<file path="config.mk">
export PLATFORM = asap7
export DESIGN_NAME = servo_ramp_ctrl
export DESIGN_NICKNAME = d
export VERILOG_FILES = /design/src/rtl/servo_pkg.sv /design/src/rtl/servo_frame_timer.sv /design/src/rtl/servo_ramp_ctrl.sv
export SDC_FILE = /design/constraint.sdc
export NUM_CORES = 1
export LEC_CHECK = 0
export BUFFER_PORTS_ARGS = -buffer_cell BUFx4_ASAP7_75t_R
export CORE_ASPECT_RATIO = 2
export CORE_MARGIN = 1.5
export CORE_UTILIZATION = 63
export CORNER = WC
export DETAILED_ROUTE_END_ITERATION = 16
export PLACE_DENSITY = 0.84
export SYNTH_ARGS = -nofsm -noshare
export SYNTH_HDL_FRONTEND = slang
export SYNTH_HIERARCHICAL = 1
export SYNTH_MINIMUM_KEEP_SIZE = 0
export SYNTH_SLANG_ARGS = --single-unit
</file>
<file path="constraint.sdc">
# times in ps, capacitances in fF
create_clock -name clk -period 1680 [get_ports clk]
set_clock_uncertainty 10 [all_clocks]
set_input_delay 336 -clock clk [delete_from_list [all_inputs] [get_ports clk]]
set_output_delay 336 -clock clk [all_outputs]
set_load 2 [all_outputs]
</file>
<file path="src/rtl/servo_pkg.sv">
// Shared types and helpers for the servo ramp controller: state encoding,
// default timing constants and the position-to-pulse map.
package servo_pkg;

    typedef enum logic [1:0] {
        S_OFF  = 2'd0,
        S_IDLE = 2'd1,
        S_RAMP = 2'd2
    } servo_state_e;

    localparam int DEF_WIDTH     = 20;
    localparam int DEF_PERIOD    = 1000000;
    localparam int DEF_MIN_PULSE = 50000;
    localparam int DEF_MAX_PULSE = 100000;
    localparam int DEF_PULSE_LSB = 196;
    localparam int DEF_POS_W     = 8;
    localparam int DEF_RAMP_STEP = 1000;

    // Wide arithmetic so the clamp sees the true value; callers truncate afterwards.
    function automatic logic [63:0] pulse_of(input logic [63:0] pos,
                                             input logic [63:0] min_p,
                                             input logic [63:0] lsb,
                                             input logic [63:0] max_p);
        logic [63:0] raw;
        raw = min_p + pos * lsb;
        return (raw > max_p) ? max_p : raw;
    endfunction

endpackage

</file>
<file path="src/rtl/servo_frame_timer.sv">
// Free-running frame counter; flags the last cycle of each frame and
// strobes frame_start on the first cycle of the next one.
module servo_frame_timer #(
    parameter int WIDTH  = 20,
    parameter int PERIOD = 1000000
) (
    input  logic clk,
    input  logic rst_n,
    output logic boundary_o,
    output logic frame_start_o
);

    logic [WIDTH-1:0] fcnt_q;
    logic             frame_start_q;

    assign boundary_o    = (fcnt_q == WIDTH'(PERIOD - 1));
    assign frame_start_o = frame_start_q;

    always_ff @(posedge clk or negedge rst_n) begin
        if (!rst_n) begin
            fcnt_q        <= '0;
            frame_start_q <= 1'b0;
        end else begin
            fcnt_q        <= boundary_o ? '0 : fcnt_q + 1'b1;
            frame_start_q <= boundary_o;
        end
    end

endmodule

</file>
<file path="src/rtl/servo_ramp_ctrl.sv">
// Servo PWM sequencer: maps position commands to pulse widths and slews the
// driven duty toward the target by at most RAMP_STEP per frame.
module servo_ramp_ctrl
    import servo_pkg::*;
#(
    parameter int WIDTH     = DEF_WIDTH,
    parameter int PERIOD    = DEF_PERIOD,
    parameter int MIN_PULSE = DEF_MIN_PULSE,
    parameter int MAX_PULSE = DEF_MAX_PULSE,
    parameter int PULSE_LSB = DEF_PULSE_LSB,
    parameter int POS_W     = DEF_POS_W,
    parameter int RAMP_STEP = DEF_RAMP_STEP
) (
    input  logic             clk,
    input  logic             rst_n,
    input  logic             enable,
    input  logic             cmd_valid,
    output logic             cmd_ready,
    input  logic [POS_W-1:0] cmd_pos,
    output logic [WIDTH-1:0] duty_cycle,
    output logic [WIDTH-1:0] period,
    output logic             frame_start,
    output logic             busy,
    output logic             at_target
);

    localparam logic [WIDTH-1:0] CENTER = WIDTH'(pulse_of(64'(1) << (POS_W - 1),
        64'(MIN_PULSE), 64'(PULSE_LSB), 64'(MAX_PULSE)));
    localparam logic [WIDTH:0]   STEP_X = (WIDTH + 1)'(RAMP_STEP);

    servo_state_e     state_q, state_d;
    logic [WIDTH-1:0] cur_q, cur_d, tgt_q, tgt_d, duty_q, duty_d, period_q;
    logic             ready_q, busy_q, at_tgt_q;
    logic             boundary;
    logic [WIDTH-1:0] cmd_pulse, step_cur;
    logic [WIDTH:0]   up_w, dn_w;

    servo_frame_timer #(.WIDTH(WIDTH), .PERIOD(PERIOD)) u_timer (
        .clk          (clk),
        .rst_n        (rst_n),
        .boundary_o   (boundary),
        .frame_start_o(frame_start)
    );

    assign cmd_pulse = WIDTH'(pulse_of(64'(cmd_pos), 64'(MIN_PULSE),
                                       64'(PULSE_LSB), 64'(MAX_PULSE)));

    // One extra bit keeps the up/down steps from wrapping; down uses a signed compare.
    always_comb begin
        up_w     = {1'b0, cur_q} + STEP_X;
        dn_w     = {1'b0, cur_q} - STEP_X;
        step_cur = cur_q;
        if (cur_q < tgt_q)
            step_cur = (up_w >= {1'b0, tgt_q}) ? tgt_q : up_w[WIDTH-1:0];
        else if (cur_q > tgt_q)
            step_cur = ($signed(dn_w) <= $signed({1'b0, tgt_q})) ? tgt_q : dn_w[WIDTH-1:0];
    end

    // The boundary step uses the pre-command target; state decisions see the new one.
    always_comb begin
        state_d = state_q;
        cur_d   = cur_q;
        duty_d  = duty_q;
        tgt_d   = (cmd_valid && ready_q) ? cmd_pulse : tgt_q;
        if (boundary) begin
            if (enable) cur_d = step_cur;
            duty_d = enable ? cur_d : '0;
            case (state_q)
                S_OFF:   if (enable) state_d = (cur_d != tgt_d) ? S_RAMP : S_IDLE;
                S_IDLE:  if (!enable) state_d = S_OFF;
                         else if (cur_d != tgt_d) state_d = S_RAMP;
                S_RAMP:  if (!enable) state_d = S_OFF;
                         else if (cur_d == tgt_d) state_d = S_IDLE;
                default: state_d = S_OFF;
            endcase
        end
    end

    always_ff @(posedge clk or negedge rst_n) begin
        if (!rst_n) begin
            state_q  <= S_OFF;
            cur_q    <= CENTER;
            tgt_q    <= CENTER;
            duty_q   <= '0;
            period_q <= '0;
            ready_q  <= 1'b0;
            busy_q   <= 1'b0;
            at_tgt_q <= 1'b0;
        end else begin
            state_q  <= state_d;
            cur_q    <= cur_d;
            tgt_q    <= tgt_d;
            duty_q   <= duty_d;
            period_q <= WIDTH'(PERIOD);
            ready_q  <= 1'b1;
            busy_q   <= (state_d == S_RAMP);
            at_tgt_q <= (state_d != S_OFF) && (cur_d == tgt_d);
        end
    end

    assign duty_cycle = duty_q;
    assign period     = period_q;
    assign cmd_ready  = ready_q;
    assign busy       = busy_q;
    assign at_target  = at_tgt_q;

endmodule
</file>
<file path="asap7_excerpts/config.mk">
# Excerpt of asap7/config.mk
# The design's config.mk overrides what is set with ?=.
export DONT_USE_CELLS          = *x1p*_ASAP7* *xp*_ASAP7*
export DONT_USE_CELLS          += SDF* ICG*
export PLACE_DENSITY ?= 0.60
export MIN_ROUTING_LAYER       ?= M2
export MIN_CLK_ROUTING_LAYER   ?= M4
export MAX_ROUTING_LAYER       ?= M7
</file>
<file path="asap7_excerpts/tech.lef">
# Excerpt of asap7/lef/asap7_tech_1x_201209.lef
LAYER M2
  TYPE ROUTING ;
  DIRECTION HORIZONTAL ;
  WIDTH 0.018 ;
  PITCH 0.045 0.036 ;
END M2
LAYER M3
  TYPE ROUTING ;
  DIRECTION VERTICAL ;
  PITCH 0.036 ;
  WIDTH 0.018 ;
END M3
LAYER M4
  TYPE ROUTING ;
  DIRECTION HORIZONTAL ;
  PITCH 0.048 ;
  WIDTH 0.024 ;
END M4
LAYER M5
  TYPE ROUTING ;
  DIRECTION VERTICAL ;
  PITCH 0.048 ;
  WIDTH 0.024 ;
END M5
LAYER M6
  TYPE ROUTING ;
  DIRECTION HORIZONTAL ;
  PITCH 0.064 ;
  WIDTH 0.032 ;
END M6
LAYER M7
  TYPE ROUTING ;
  DIRECTION VERTICAL ;
  PITCH 0.064 ;
  WIDTH 0.032 ;
  TYPE ROUTING ;
  DIRECTION VERTICAL ;
END M7
# Excerpt of asap7/lef/asap7sc7p5t_28_R_1x_220121a.lef
SITE asap7sc7p5t
  CLASS CORE ;
  SIZE 0.054 BY 0.270 ;
END asap7sc7p5t
</file>
<file path="asap7_excerpts/setRC.tcl">
# Excerpt of asap7/setRC.tcl
# kohm/um and fF/um, for estimates until the routed wires are extracted.
set_layer_rc -layer M2 -resistance 4.62311E-02 -capacitance 1.84542E-01
set_layer_rc -layer M3 -resistance 3.63251E-02 -capacitance 1.53955E-01
set_layer_rc -layer M4 -resistance 2.03083E-02 -capacitance 1.89434E-01
set_layer_rc -layer M5 -resistance 1.93005E-02 -capacitance 1.71593E-01
set_layer_rc -layer M6 -resistance 1.18619E-02 -capacitance 1.76146E-01
set_layer_rc -layer M7 -resistance 1.25311E-02 -capacitance 1.47030E-01
set_wire_rc -signal -resistance 3.23151E-02 -capacitance 1.73323E-01
set_wire_rc -clock -resistance 5.13971E-02 -capacitance 1.44549E-01
</file>
<file path="asap7_excerpts/cells.lib">
/* An excerpt, not the whole library; the values are those that the flow read. It holds, for a
   selection of cell families, the type with the most instances after synthesis of run 1. It also
   covers part of the worst setup path after layout of run 1. Delay tables are given for some arcs
   of that path. Where several tables fit an arc's edges, the slowest sets its delay; tables that
   set no delay on this path are left out. Units and nominal conditions, the same in each file, are
   given once. Everything else is left out. */
/* asap7/lib/NLDM/asap7sc7p5t_AO_RVT_SS_nldm_211120.lib.gz */
library (asap7sc7p5t_AO_RVT_SS_nldm_211120) {
  delay_model : table_lookup;
  capacitive_load_unit (1,ff);
  leakage_power_unit : "1pW";
  time_unit : "1ps";
  voltage_unit : "1V";
  input_threshold_pct_fall : 50;
  input_threshold_pct_rise : 50;
  nom_temperature : 100;
  nom_voltage : 0.63;
  output_threshold_pct_fall : 50;
  output_threshold_pct_rise : 50;
  slew_lower_threshold_pct_fall : 10;
  slew_lower_threshold_pct_rise : 10;
  slew_upper_threshold_pct_fall : 90;
  slew_upper_threshold_pct_rise : 90;
  operating_conditions (PVT_0P63V_100C) {
    process : 1;
    temperature : 100;
    voltage : 0.63;
  }
  cell (AO21x1_ASAP7_75t_R) {
    area : 0.08748;
    leakage_power () {
      value : 1595.57;
    }
    pin (Y) {
      direction : output;
      function : "(A1 * A2) + (B)";
    }
    pin (A1) {
      direction : input;
      capacitance : 0.514506;
    }
    pin (A2) {
      direction : input;
      capacitance : 0.528252;
    }
    pin (B) {
      direction : input;
      capacitance : 0.529141;
    }
  }
}
/* asap7/lib/NLDM/asap7sc7p5t_INVBUF_RVT_SS_nldm_220122.lib.gz */
library (asap7sc7p5t_INVBUF_RVT_SS_nldm_211120) {
  lu_table_template (delay_template_7x7_x1) {
    variable_1 : input_net_transition;
    variable_2 : total_output_net_capacitance;
  }
  cell (BUFx2_ASAP7_75t_R) {
    area : 0.0729;
    leakage_power () {
      value : 1885.9;
    }
    pin (Y) {
      direction : output;
      function : "A";
    }
    pin (A) {
      direction : input;
      capacitance : 0.5065;
    }
  }
  cell (BUFx4_ASAP7_75t_R) {
    area : 0.10206;
    pin (Y) {
      direction : output;
      function : "A";
      timing () {
        related_pin : "A";
        timing_sense : positive_unate;
        timing_type : combinational;
        cell_rise (delay_template_7x7_x1) {
          index_1 ("5, 10, 20, 40, 80, 160, 320");
          index_2 ("2.88, 5.76, 11.52, 23.04, 46.08, 92.16, 184.32");
          values ( \
            "33.5128, 39.4729, 49.7849, 68.8996, 106.243, 180.491, 328.688", \
            "35.2431, 41.2353, 51.5408, 70.6716, 108.036, 182.248, 330.449", \
            "38.878, 44.8562, 55.1494, 74.2905, 111.627, 185.888, 334.085", \
            "46.5593, 52.5005, 62.7893, 81.939, 119.336, 193.587, 341.807", \
            "59.8078, 65.8752, 76.1721, 95.2065, 132.663, 206.858, 355.043", \
            "78.3359, 84.8688, 95.4042, 114.652, 151.977, 226.092, 374.238", \
            "103.817, 111.04, 122.401, 141.885, 179.146, 253.25, 400.913" \
          );
        }
      }
    }
    pin (A) {
      direction : input;
      capacitance : 0.511385;
    }
  }
  cell (INVx1_ASAP7_75t_R) {
    area : 0.04374;
    leakage_power () {
      value : 707.158;
    }
    pin (Y) {
      direction : output;
      function : "!A";
    }
    pin (A) {
      direction : input;
      capacitance : 0.578766;
    }
  }
}
/* asap7/lib/NLDM/asap7sc7p5t_SIMPLE_RVT_SS_nldm_211120.lib.gz */
library (asap7sc7p5t_SIMPLE_RVT_SS_nldm_211120) {
  lu_table_template (delay_template_7x7_x1) {
    variable_1 : input_net_transition;
    variable_2 : total_output_net_capacitance;
  }
  cell (OR5x1_ASAP7_75t_R) {
    area : 0.11664;
    pin (Y) {
      direction : output;
      function : "(A) + (B) + (C) + (D) + (E)";
      timing () {
        related_pin : "E";
        timing_sense : positive_unate;
        timing_type : combinational;
        cell_fall (delay_template_7x7_x1) {
          index_1 ("5, 10, 20, 40, 80, 160, 320");
          index_2 ("0.72, 1.44, 2.88, 5.76, 11.52, 23.04, 46.08");
          values ( \
            "70.6392, 77.7301, 88.9244, 106.953, 137.914, 195.008, 306.718", \
            "71.802, 78.8959, 90.0949, 108.141, 139.049, 196.184, 307.888", \
            "73.7134, 80.7947, 91.9709, 110.042, 140.961, 198.074, 309.776", \
            "76.7967, 83.8743, 95.0801, 113.129, 144.065, 201.161, 312.884", \
            "81.9727, 89.0235, 100.183, 118.266, 149.24, 206.321, 318.036", \
            "88.1221, 95.5176, 107.078, 125.597, 156.849, 214.146, 325.878", \
            "95.083, 102.879, 114.881, 134.086, 166.15, 224.027, 336.241" \
          );
        }
      }
    }
    pin (A) {
      direction : input;
      capacitance : 0.483058;
    }
    pin (B) {
      direction : input;
      capacitance : 0.434739;
    }
    pin (C) {
      direction : input;
      capacitance : 0.433194;
    }
    pin (D) {
      direction : input;
      capacitance : 0.434474;
    }
    pin (E) {
      direction : input;
      capacitance : 0.47167;
    }
  }
  cell (XNOR2x2_ASAP7_75t_R) {
    area : 0.16038;
    pin (Y) {
      direction : output;
      function : "(A * B) + (!A * !B)";
      timing () {
        related_pin : "A";
        timing_sense : negative_unate;
        timing_type : combinational;
        when : "!B";
        cell_rise (delay_template_7x7_x1) {
          index_1 ("5, 10, 20, 40, 80, 160, 320");
          index_2 ("1.44, 2.88, 5.76, 11.52, 23.04, 46.08, 92.16");
          values ( \
            "43.5186, 48.7581, 58.3856, 77.0491, 114.019, 187.816, 335.283", \
            "44.8623, 50.1019, 59.7303, 78.3941, 115.365, 189.161, 336.629", \
            "47.3637, 52.6125, 62.2542, 80.9059, 117.876, 191.675, 339.121", \
            "51.9142, 57.16, 66.8156, 85.4626, 122.457, 196.25, 343.72", \
            "58.4976, 63.6819, 73.3939, 92.0307, 129.006, 202.801, 350.283", \
            "66.9093, 72.1929, 81.8669, 100.535, 137.536, 211.328, 358.795", \
            "77.7018, 83.0555, 92.7222, 111.45, 148.43, 222.225, 370.129" \
          );
        }
      }
    }
    pin (A) {
      direction : input;
      capacitance : 0.902191;
    }
    pin (B) {
      direction : input;
      capacitance : 0.858791;
    }
  }
}
</file>
The excerpt's cells in the synthesized netlist of run 1:

Instances and area
* INVx1: count 99, area of all instances 4.330 um2
* AO21x1: count 98, area of all instances 8.573 um2
* BUFx2: count 90, area of all instances 6.561 um2
* XNOR2x2: count 84, area of all instances 13.472 um2
* OR5x1: count 8, area of all instances 0.933 um2
* types not in the excerpt (47): count 750, area of all instances 106.886 um2
* total: count 1129, area of all instances 140.755 um2

Cell delays on the worst setup path of the routed design of run 1:

Extracted parasitics: loads include the wires, and delays are computed at the effective capacitance, not at the whole load.

* path type: input to register
* input arrival: 336.0 ps

Arc by arc
* BUFx4: arc A -> Y, edges rise -> rise, input wire delay 0.1 ps, input transition 0.4 ps, fanout 11, load 8.99 fF, arc delay 42.9 ps
* INVx1: arc A -> Y, edges rise -> fall, input wire delay 1.9 ps, input transition 44.0 ps, fanout 7, load 4.66 fF, arc delay 41.8 ps
* OR3x1: arc A -> Y, edges fall -> fall, input wire delay 0.2 ps, input transition 55.8 ps, fanout 1, load 0.46 fF, arc delay 50.5 ps
* OA211x2: arc C -> Y, edges fall -> fall, input wire delay 0.0 ps, input transition 16.8 ps, fanout 2, load 1.53 fF, arc delay 59.5 ps
* XNOR2x2: arc A -> Y, edges fall -> rise, input wire delay 0.1 ps, input transition 24.5 ps, fanout 1, load 1.89 fF, arc delay 50.0 ps
* FAx1: arc B -> SN, edges rise -> fall, input wire delay 0.0 ps, input transition 22.7 ps, fanout 2, load 1.91 fF, arc delay 98.4 ps
* OR3x1: arc A -> Y, edges fall -> fall, input wire delay 0.1 ps, input transition 95.8 ps, fanout 4, load 2.59 fF, arc delay 74.0 ps
* OA211x2: arc C -> Y, edges fall -> fall, input wire delay 0.3 ps, input transition 39.8 ps, fanout 4, load 3.79 fF, arc delay 76.8 ps
* AND4x1: arc D -> Y, edges fall -> fall, input wire delay 0.4 ps, input transition 37.0 ps, fanout 5, load 3.95 fF, arc delay 51.2 ps
* OR4x1: arc C -> Y, edges fall -> fall, input wire delay 0.4 ps, input transition 46.5 ps, fanout 2, load 1.91 fF, arc delay 72.7 ps
* OA211x2: arc C -> Y, edges fall -> fall, input wire delay 0.2 ps, input transition 37.3 ps, fanout 2, load 1.31 fF, arc delay 66.1 ps
* AO32x1: arc A3 -> Y, edges fall -> fall, input wire delay 0.0 ps, input transition 24.5 ps, fanout 1, load 0.63 fF, arc delay 48.9 ps
* AO21x1: arc B -> Y, edges fall -> fall, input wire delay 0.0 ps, input transition 19.5 ps, fanout 1, load 0.69 fF, arc delay 34.6 ps
* OR5x1: arc E -> Y, edges fall -> fall, input wire delay 0.1 ps, input transition 15.0 ps, fanout 1, load 0.63 fF, arc delay 71.8 ps
* OR4x1: arc D -> Y, edges fall -> fall, input wire delay 0.0 ps, input transition 24.6 ps, fanout 2, load 1.68 fF, arc delay 68.4 ps
* OR4x1: arc B -> Y, edges fall -> fall, input wire delay 0.3 ps, input transition 32.9 ps, fanout 1, load 1.25 fF, arc delay 63.4 ps
* OAI22x1: arc B2 -> Y, edges fall -> rise, input wire delay 0.1 ps, input transition 27.9 ps, fanout 1, load 0.67 fF, arc delay 23.9 ps

* data arrival time: 1335.5 ps
* required time: 1733.4 ps
* setup slack: 397.9 ps

==> results of run 1 <==
[per-stage QoR]
| step | setup slack (ps) | instances |
|---|---|---|
| 2_1_floorplan | 354 | 1226 |
| 3_3_place_gp | 314 | 1328 |
| 3_5_place_dp | 304 | 1328 |
| 4_1_cts | 410 | 1344 |
| 5_1_grt | 388 | 1344 |
| 6_report | 398 | 1344 |
[layer usage]
metal / vias up / share of wire [%] / track usage (%)
M1: 3998 / - / -
M2: 6205 / 24 / 21.9
M3: 952 / 57 / 33.0
M4: 227 / 8.6 / 2.20
M5: 2 / 10 / 8.43
M6: 0 / 0 / 0
M7: - / 0 / 0
[critical path, stage by stage]
cell and delay (ps):
BUFx4 43, INVx1 42, OR3x1 50, OA211x2 60, XNOR2x2 50, FAx1 98, OR3x1 74, OA211x2 77
AND4x1 51, OR4x1 73, OA211x2 66, AO32x1 49, AO21x1 35, OR5x1 72, OR4x1 68, OR4x1 63
OAI22x1 24
[cell families (layout without fill, tap and decap cells)]
logic type / after synthesis / in the layout
compound gates: 356 / 356
other cells: 3 / 100
fa+ha+maj: 11 / 11
simple gates: 362 / 362
buf+inv: 208 / 172
flops: 86 / 86
xor+xnor: 103 / 103
[flip-flops by register name (all words and copies together), names as in the netlist]
signal                 cells
tgt_q                     20
state_q                    2
period                     1
busy                       1
at_target                  1
duty_cycle                20
u_timer/fcnt_q            20
u_timer/frame_start_o      1
cur_q                     20
[cell usage in the layout (no fill, tap or decap), drive strengths merged, types with 11 or more instances in the layout]
master	Yosys	layout
INV	99	103
AO21	99	99
TIEHI	2	87
DFFASRHQN	86	86
XNOR2	86	86
BUF	109	68
NAND2	55	55
OA21	55	55
AND2	54	54
AND3	47	47
OAI21	46	46
OR3	45	45
NOR2	41	41
OR2	32	32
OA211	31	31
OR4	31	31
AOI21	25	25
AND4	22	22
XOR2	17	17
AO221	16	16
AO22	13	13
TIELO	1	13
NAND3	11	11
[cell type report]
cell class                 count  share of cell area [%]
sequential                    86                    22.0
clock inverter                 5                   0.473
multi-input combinational    832                    64.1
timing repair buffer          57                    3.64
clock buffer                  11                   0.808
inverter                      99                    2.94
tie                          100                    2.96
tap                          154                    3.04
[final timing paths]
check	startpoint	to	slack, ps	cells past startpoint
worst max-delay path	cmd_pos[2]	state_q[0]$_DFF_PN0_	398	17
worst min-delay path	duty_cycle[6]$_DFFE_PN0P_	duty_cycle[6]$_DFFE_PN0P_	72	1
worst max register to register	cur_q[4]$_DFF_PN1_	state_q[0]$_DFF_PN0_	417	15
worst min register to register	duty_cycle[6]$_DFFE_PN0P_	duty_cycle[6]$_DFFE_PN0P_	72	1
max in group asynchronous	rst_n	cur_q[16]$_DFF_PN1_	1108	2
min in group asynchronous	rst_n	cur_q[7]$_DFF_PN0_	247	1
[power by group through the flow]
stage	logic [W]	clock network, W	registers, W
final	0.0000546	0.0000295	0.0000426
after global routing	0.0000562	0.0000308	0.0000427
after CTS	0.0000538	0.0000294	0.0000424
after detailed placement	0.0000537	0	0.0000435
after global placement	0.0000532	0	0.0000434
after floorplan	0.0000523	0	0.0000384
==> metrics, run 1 <==
synth warn=33; Switching Fraction=40.1%; nets@finish=1198; Sw Pwr=0.0000508 W; num rows=77; Post-Syn Area=141 um^2; Setup Buffers After CTS=0; max-slew violation count=0; Post-Syn Instances=roughly 1100; Async SR Flop Fraction=100%; final core occ=67.6%; CTS tree=done; Resized Gates After CTS=0; worst setup path class=primary input to register; Routed WL per cell=~2.8 um; multi-input logic area=94.9 um^2; RSZ-0062 raised after global routing=false; main area contributors after synthesis=DFFASRHQNx1, XNOR2x2, AO21x1; P per Cell Area=856 nW/um^2; Synth area leader=DFFASRHQNx1; combinational cell fraction of total power=43.1%; DRC violations left=0; syn avg cell area=around 0.12 um^2; internal power=0.0000741 W; CTS HTree Levels=3; Commonest cells post-synth=INVx1, AO21x1, BUFx2, DFFASRHQNx1, XNOR2x2; slew at the pin closest to its max-slew limit=263 ps; largest net degree at the start of global routing=53; worst vdd ir=633 uV; outcome=finished, final reports clean; CTS Buf Count=9; largest family of logic cells by synthesized area=compound AO/OA/AOI/OAI gates; maximum clock insertion buffer count=2; crit-path max FO=11; Routed M2 length=slightly above 900 um; top cell type's share of synthesized area=23.2%; Antenna Nets Post-Route=0; Initial Util=between 60 and 70%; Reg area=32.6 um^2; XOR/XNOR Fraction of Synth Area=between 10% and 20%; Reg clk slew, reported paths=41 ps; Pre-Repair DR Iteration Count=4; grt total ovfl=0; Pwr Total=0.000127 W; post-synthesis simple-gate area fraction=roughly 24%; die footprint=328 um^2; share of layout cells above drive strength 1=between 30% and 40%; DRT Wirelength=roughly 3.8 mm; min Tclk post-route=~1300 ps; Clock power frac=23.3%; Vias=11400; Rel. slew slack=18.0%; max_cap viols=0; post-synthesis compound-gate area fraction=30.2%; I/O Buffers=42; HP Class=register to register; Die Wd=13.6 um; # diodes=0; # hold bufs at CTS=0; achievable frequency=around 780 MHz; Clk Latency, worst-skew pair=103 ps; clock root buffer=BUFx4; CP required=1733 ps; Detail Route M3 WL=2.15 mm; Top-Level Pins=56; WP data arrival=between 1000 and 1500 ps; Fill cells=1209; Placer Congestion=0.666; Final setup viols=0; die height=24.1 um; M4 WL=about 330 um; Final Instance Area=148 um^2; sequential share of the synthesized area=between 20% and 30%; period utilization=76.3%; Final Hold Fails=0; Hold WS=71.6 ps; area added between synthesis and finish=5.11%; TNS Setup=0 ps; CP Launch Type=primary input; Sequential Power Share=33.6%; leakage=1710 nW; Adder-Cell Fraction of Synth Area=1.08%; first-pass GRT wire length=roughly 5.6 mm; placed inst area=146 um^2; Worst setup EP type=register; core area=219 um^2; Tot GR Track Use=13.7%; CTS Sinks=86; hpwl dp=3.04 mm; top-count cell post-synth=INVx1; DR vias/cell=roughly 8.5; Synth Flop Type=DFFASRHQNx1; Distinct cells, synth=52; 1st-iter DRT viols=232; #FFs+latches synth=86; vias in the first global route=10300
(Power assumes the default switching activity.)
==> run 2: changes to the inputs <==
--- a/config.mk
+++ b/config.mk
@@ -8,10 +8,10 @@
 export BUFFER_PORTS_ARGS = -buffer_cell BUFx4_ASAP7_75t_R
 export CORE_ASPECT_RATIO = 2
 export CORE_MARGIN = 1.5
-export CORE_UTILIZATION = 63
+export CORE_UTILIZATION = 57
 export CORNER = WC
 export DETAILED_ROUTE_END_ITERATION = 16
-export PLACE_DENSITY = 0.84
+export PLACE_DENSITY = 0.8
 export SYNTH_ARGS = -nofsm -noshare
 export SYNTH_HDL_FRONTEND = slang
 export SYNTH_HIERARCHICAL = 1
==> constraint.sdc (replaced) <==
# times in ps, capacitances in fF
create_clock -name clk -period 1130 [get_ports clk]
set_clock_uncertainty 10 [all_clocks]
set_input_delay 226 -clock clk [delete_from_list [all_inputs] [get_ports clk]]
set_output_delay 226 -clock clk [all_outputs]
set_load 2 [all_outputs]
==> run 2 against run 1 <==
Against the previous run:
- via count is 1.9% higher
- routed wire length increased by 6.8%
- combinational power up 62%
- clock power rose by 85%
- critical path type is now register to register
- first-iteration DRC count up 17%
==> metrics, run 2 (synthesis gave the netlist of run 1 again) <==
Endpoint, Worst Hold=duty_cycle[11]$_DFFE_PN0P_; CTS HTree Levels=3; largest net degree at the start of global routing=46; RSZ-0062 raised after global routing=false; area added between synthesis and finish=9.15%; Die Wd=~14 um; Routed WL per cell=2.86 um; Detail Route M3 WL=2.25 mm; worst setup path class=register to register; combinational cell fraction of total power=43.2%; Initial Util=approximately three fifths; Switching Fraction=38.7%; 1st-iter DRT viols=roughly 270; most frequent CP cell=OR4x1; max_cap viols=0; achievable frequency=897 MHz; I/O Buffers=42; largest stage delay on the critical path=108 ps; # hold bufs at CTS=0; Clk Latency, worst-skew pair=roughly 81 ps; Clock power frac=26.8%; post-route insts no fill=between 1000 and 1500; Placer Congestion=0.685; Sw Pwr=0.0000791 W; die height=25.2 um; core area=242 um^2; crit-path max FO=20; Top-Level Pins=56; Pre-Repair DR Iteration Count=4; # diodes=0; grt total ovfl=0; vias in the first global route=10800; worst vdd ir=1100 uV; Tot GR Track Use=13.4%; Worst setup EP type=register; Routed M2 length=956 um; nets@finish=approximately 1300; clock root buffer=BUFx8; period utilization=98.7%; Rel. slew slack=between 20% and 30%; CTS Sinks=86; slew at the pin closest to its max-slew limit=roughly 250 ps; Reg clk slew, reported paths=around 29 ps; DRC violations left=0; outcome=finished, final reports clean; hold_sp=duty_cycle[11]$_DFFE_PN0P_; highest metal used=M7; worst r2r dst=state_q[0]$_DFF_PN0_; dpl cells=roughly 1400; leakage=1840 nW; CTS Buf Count=9; Hold Path Depth=1; min Tclk post-route=1115 ps; reg2reg path depth=16; die footprint=356 um^2; most frequent cells in the layout=AO21x1, INVx1, TIEHIx1; Largest delay share family, worst path=simple AND/OR/NAND/NOR gates; Final setup viols=0; CP Cell Sequence=BUFx2, NOR2x1, AO21x1, AO32x1, AOI221x1, AND4x1, NAND3x1, AND4x1, NOR2x2, AOI221x1, OA211x2, OA21x2, OR4x1, OR4x1, OR4x1, OAI22x1; first-pass GRT wire length=approximately 6 mm; worst r2r src=cur_q[7]$_DFF_PN0_; CP Buf/Inv Count=1; Pwr Total=0.000204 W; Antenna Nets Post-Route=0; num rows=81; DRT Wirelength=around 4.0 mm; max-slew violation count=0; CTS tree=done; CP max stage cell=DFFASRHQNx1; CP required=1164 ps; Final Hold Fails=0; maximum clock insertion buffer count=2; M4 WL=~300 um; most common cell after layout, fill and taps aside=AO21x1; HP Class=register to register; P per Cell Area=1330 nW/um^2; DR vias/cell=between 8 and 9; internal power=0.000123 W; WP data arrival=roughly 1100 ps; Setup Buffers After CTS=0; hpwl dp=around 3.3 mm; Vias=11600; CP Launch Type=register; share of layout cells above drive strength 1=36.5%; Resized Gates After CTS=0; reg2reg setup slack=15 ps; Sequential Power Share=30.0%
run 2: cell types whose count changed in the layout (fill, tap and decap cells not counted), sizes merged:
cell  delta
BUF     +61
run 2: worst max-delay path by stage:
stage / start / endpoint / slack, ps / cells after the start
2_1_floorplan: cmd_pos[7] / state_q[0]$_DFF_PN0_ / 0.4 / 16
5_1_grt: cur_q[8]$_DFF_PN1_ / state_q[0]$_DFF_PN0_ / 4 / 16
6_report: cur_q[7]$_DFF_PN0_ / state_q[0]$_DFF_PN0_ / 15 / 16
4_1_cts: cur_q[8]$_DFF_PN1_ / state_q[0]$_DFF_PN0_ / 36 / 16
3_3_place_gp: cmd_pos[2] / state_q[0]$_DFF_PN0_ / -2 / 17
3_5_place_dp: cmd_pos[2] / state_q[0]$_DFF_PN0_ / -4 / 17
run 2: layer usage:
layer  vias to the layer above  track usage, %
M7                           -           0.718
M6                           6               0
M5                           8            10.2
M4                         249            2.09
M3                         953            31.5
M2                        6260            20.2
M1                        4120               -
run 2: per-stage QoR:
stage	cell area [um^2]	setup TNS (ps)	hold slack (ps)	setup slack (ps)	utilization, %
finish	154	0	73.5	14.6	63.5
global route	154	0	76.0	3.75	63.5
CTS	154	0	73.8	36.2	63.5
detailed placement	151	-4.36	73.8	-4.36	62.4
global placement	151	-1.63	72.5	-1.63	62.4
floorplan	145	0	69.2	0.355	-
run 2: cell type report:
| cell class | instances | area (um^2) |
|---|---|---|
| well taps | 162 | 4.72 |
| tie cells | 100 | 4.37 |
| repair buffers | 119 | 10.1 |
| fillers | 1308 | 88.5 |
| clock buffers | 10 | 1.78 |
| multi-input cells | 832 | 94.9 |
| inverters | 99 | 4.43 |
| clock inverters | 5 | 0.729 |
| flip-flops and latches | 86 | 32.6 |
run 2: power by group through the flow:
stage | logic [W] | clock network [W] | registers (W)
floorplan | 0.0000773 | 0 | 0.0000570
global placement | 0.0000856 | 0 | 0.0000623
detailed placement | 0.0000865 | 0 | 0.0000624
CTS | 0.0000866 | 0.0000541 | 0.0000611
global route | 0.0000906 | 0.0000564 | 0.0000614
finish | 0.0000883 | 0.0000546 | 0.0000612
==> run 3: changes to the inputs <==
--- a/config.mk
+++ b/config.mk
@@ -8,10 +8,10 @@
 export BUFFER_PORTS_ARGS = -buffer_cell BUFx4_ASAP7_75t_R
 export CORE_ASPECT_RATIO = 2
 export CORE_MARGIN = 1.5
-export CORE_UTILIZATION = 57
+export CORE_UTILIZATION = 41
 export CORNER = WC
 export DETAILED_ROUTE_END_ITERATION = 16
-export PLACE_DENSITY = 0.8
+export GPL_TIMING_DRIVEN = 0
 export SYNTH_ARGS = -nofsm -noshare
 export SYNTH_HDL_FRONTEND = slang
 export SYNTH_HIERARCHICAL = 1
==> run 3 against run 2 <==
Against the previous run:
- via count decreased by 0.59%
- first-iteration DRC count decreased by 19%
- non-clock buffer count increased by 46
- largest cell class unchanged
==> metrics, run 3 (synthesis gave the netlist of run 1 again) <==
outcome=finished, final reports clean; M4 WL=247 um; 1st-iter DRT viols=220; Final setup viols=0; num rows=96; period utilization=99.0%; CP required=1172 ps; maximum clock insertion buffer count=2; Vias=roughly 12000; Routed WL per cell=2.98 um; grt total ovfl=0; CTS tree=done; CP max stage cell=DFFASRHQNx1; I/O Buffers=36; core area=339 um^2; Detail Route M3 WL=roughly 2.7 mm; CTS Sinks=between 80 and 90; # diodes=0; Worst setup EP type=register; Clk Latency, worst-skew pair=84 ps; crit-path max FO=10; HP Class=register to register; clock root buffer=BUFx8; DRT Wirelength=4.44 mm; first-pass GRT wire length=6.36 mm; CP Launch Type=register; area added between synthesis and finish=13.3%; vias in the first global route=10500; achievable frequency=894 MHz; DR vias/cell=7.74; placed inst area=about 160 um^2; slew at the pin closest to its max-slew limit=204 ps; CTS HTree Levels=3; share of layout cells above drive strength 1=38.7%; # hold bufs at CTS=0; max_cap viols=0; WP data arrival=1161 ps; Pre-Repair DR Iteration Count=4; worst r2r dst=at_target$_DFF_PN0_; nets@finish=1306; worst setup path class=register to register; largest net degree at the start of global routing=32; Tot GR Track Use=between 10 and 15%; Rel. slew slack=36.4%; Initial Util=between 40% and 50%; worst vdd ir=approximately 570 uV; Routed M2 length=between 1 and 1.5 mm; CTS Buf Count=9; min Tclk post-route=1119 ps; reg2reg path depth=18; Final Instance Area=160 um^2; most frequent cells in the layout=BUFx2, AO21x1, INVx1; RSZ-0062 raised after global routing=false; P per Cell Area=1310 nW/um^2; leakage=1990 nW; die height=29.2 um; Die Wd=about 16 um; die footprint=470 um^2; Critical Path Sink=at_target$_DFF_PN0_; Top-Level Pins=56; Final Worst Setup Slack=about 11 ps; DRC violations left=0; Antenna Nets Post-Route=0; worst r2r src=cur_q[11]$_DFF_PN0_; Reg clk slew, reported paths=about 32 ps; Worst setup startpoint=cur_q[11]$_DFF_PN0_; reg2reg setup slack=11 ps; Fill cells=1874; pre-CTS WS=-113 ps; most common cell after layout, fill and taps aside=BUFx2; Final Hold Fails=0; Placer Congestion=between 0.6 and 0.7; most frequent CP cell=OR4x1; largest stage delay on the critical path=about 110 ps; hpwl dp=3.69 mm; max-slew violation count=0; CP Cell Sequence=BUFx4f, OR4x1, AO211x2, OR4x1, NAND2x1, AO221x1, BUFx3, NOR2x1, OR3x1, AO21x1, OAI21x1, NOR2x2, AO22x1, BUFx2, XNOR2x2, AND3x1, AND5x1, AND4x2
run 3: per-stage QoR:
step | utilization (%) | cells | power, W | TNS, ps | hold slack, ps
detailed placement | 45.9 | 1457 | 0.000151 | -340 | 73.8
floorplan | - | 1226 | 0.000134 | 0 | 69.2
finish | 47.1 | 1489 | 0.000209 | 0 | 72.9
global route | 47.1 | 1489 | 0.000215 | 0 | 76.0
CTS | 46.9 | 1480 | 0.000208 | 0 | 73.6
global placement | 45.7 | 1454 | 0.000150 | -333 | 72.9
run 3: power by group:
group	switching [W]	internal (W)
Clock	0.0000303	0.0000264
Sequential	0.00000326	0.0000535
Combinational	0.0000487	0.0000448
Total	0.0000822	0.000125
run 3: worst min path at each step:
| stage | startpoint | end | slack (ps) | cells past startpoint |
|---|---|---|---|---|
| 2_1_floorplan | duty_cycle[5]$_DFFE_PN0P_ | duty_cycle[5]$_DFFE_PN0P_ | 69 | 1 |
| 3_3_place_gp | duty_cycle[4]$_DFFE_PN0P_ | duty_cycle[4]$_DFFE_PN0P_ | 73 | 1 |
| 3_5_place_dp | duty_cycle[15]$_DFFE_PN0P_ | duty_cycle[15]$_DFFE_PN0P_ | 74 | 1 |
| 4_1_cts | duty_cycle[15]$_DFFE_PN0P_ | duty_cycle[15]$_DFFE_PN0P_ | 74 | 1 |
| 5_1_grt | duty_cycle[4]$_DFFE_PN0P_ | duty_cycle[4]$_DFFE_PN0P_ | 76 | 1 |
| 6_report | duty_cycle[4]$_DFFE_PN0P_ | duty_cycle[4]$_DFFE_PN0P_ | 73 | 1 |
run 3: per-layer routing:
metal / GRT usage, % / share of wire, % / vias up
M3: 28.4 / 60 / 650
M2: 17.2 / 27 / 6518
M5: 5.98 / 7.5 / 0
M6: 0 / 0 / 0
M7: 0 / 0 / -
M1: - / - / 4213
M4: 1.80 / 5.6 / 147
run 3: layout make-up:
cell class                 count  area, um^2  area share [%]
inverter                      99        4.42            2.77
timing repair buffer          57        6.12            3.84
multi-input combinational    832        94.9            59.5
tap                          192        5.60            3.51
clock buffer                  10        1.78            1.11
sequential                    86        32.6            20.4
tie                          100        4.37            2.74
clock inverter                 5       0.729           0.457
buffer                       108        8.98            5.63
run 3: critical path, delay by kind of cell (launching register included):
| kind | cells | cell delay (ps) |
|---|---|---|
| AOI/OAI and AO/OA | 5 | 253 |
| xor gates and xnor gates | 1 | 45 |
| buffers and inverters | 3 | 137 |
| DFF | 1 | 115 |
| and+or+nand+nor | 9 | 518 |
run 3: repair_timing:
item,4_1_cts,5_1_grt
pin swaps,2,9
setup endpoints to repair,4,3
resized for setup,0,3
setup buffers,8,10
hold endpoints to repair,0,0
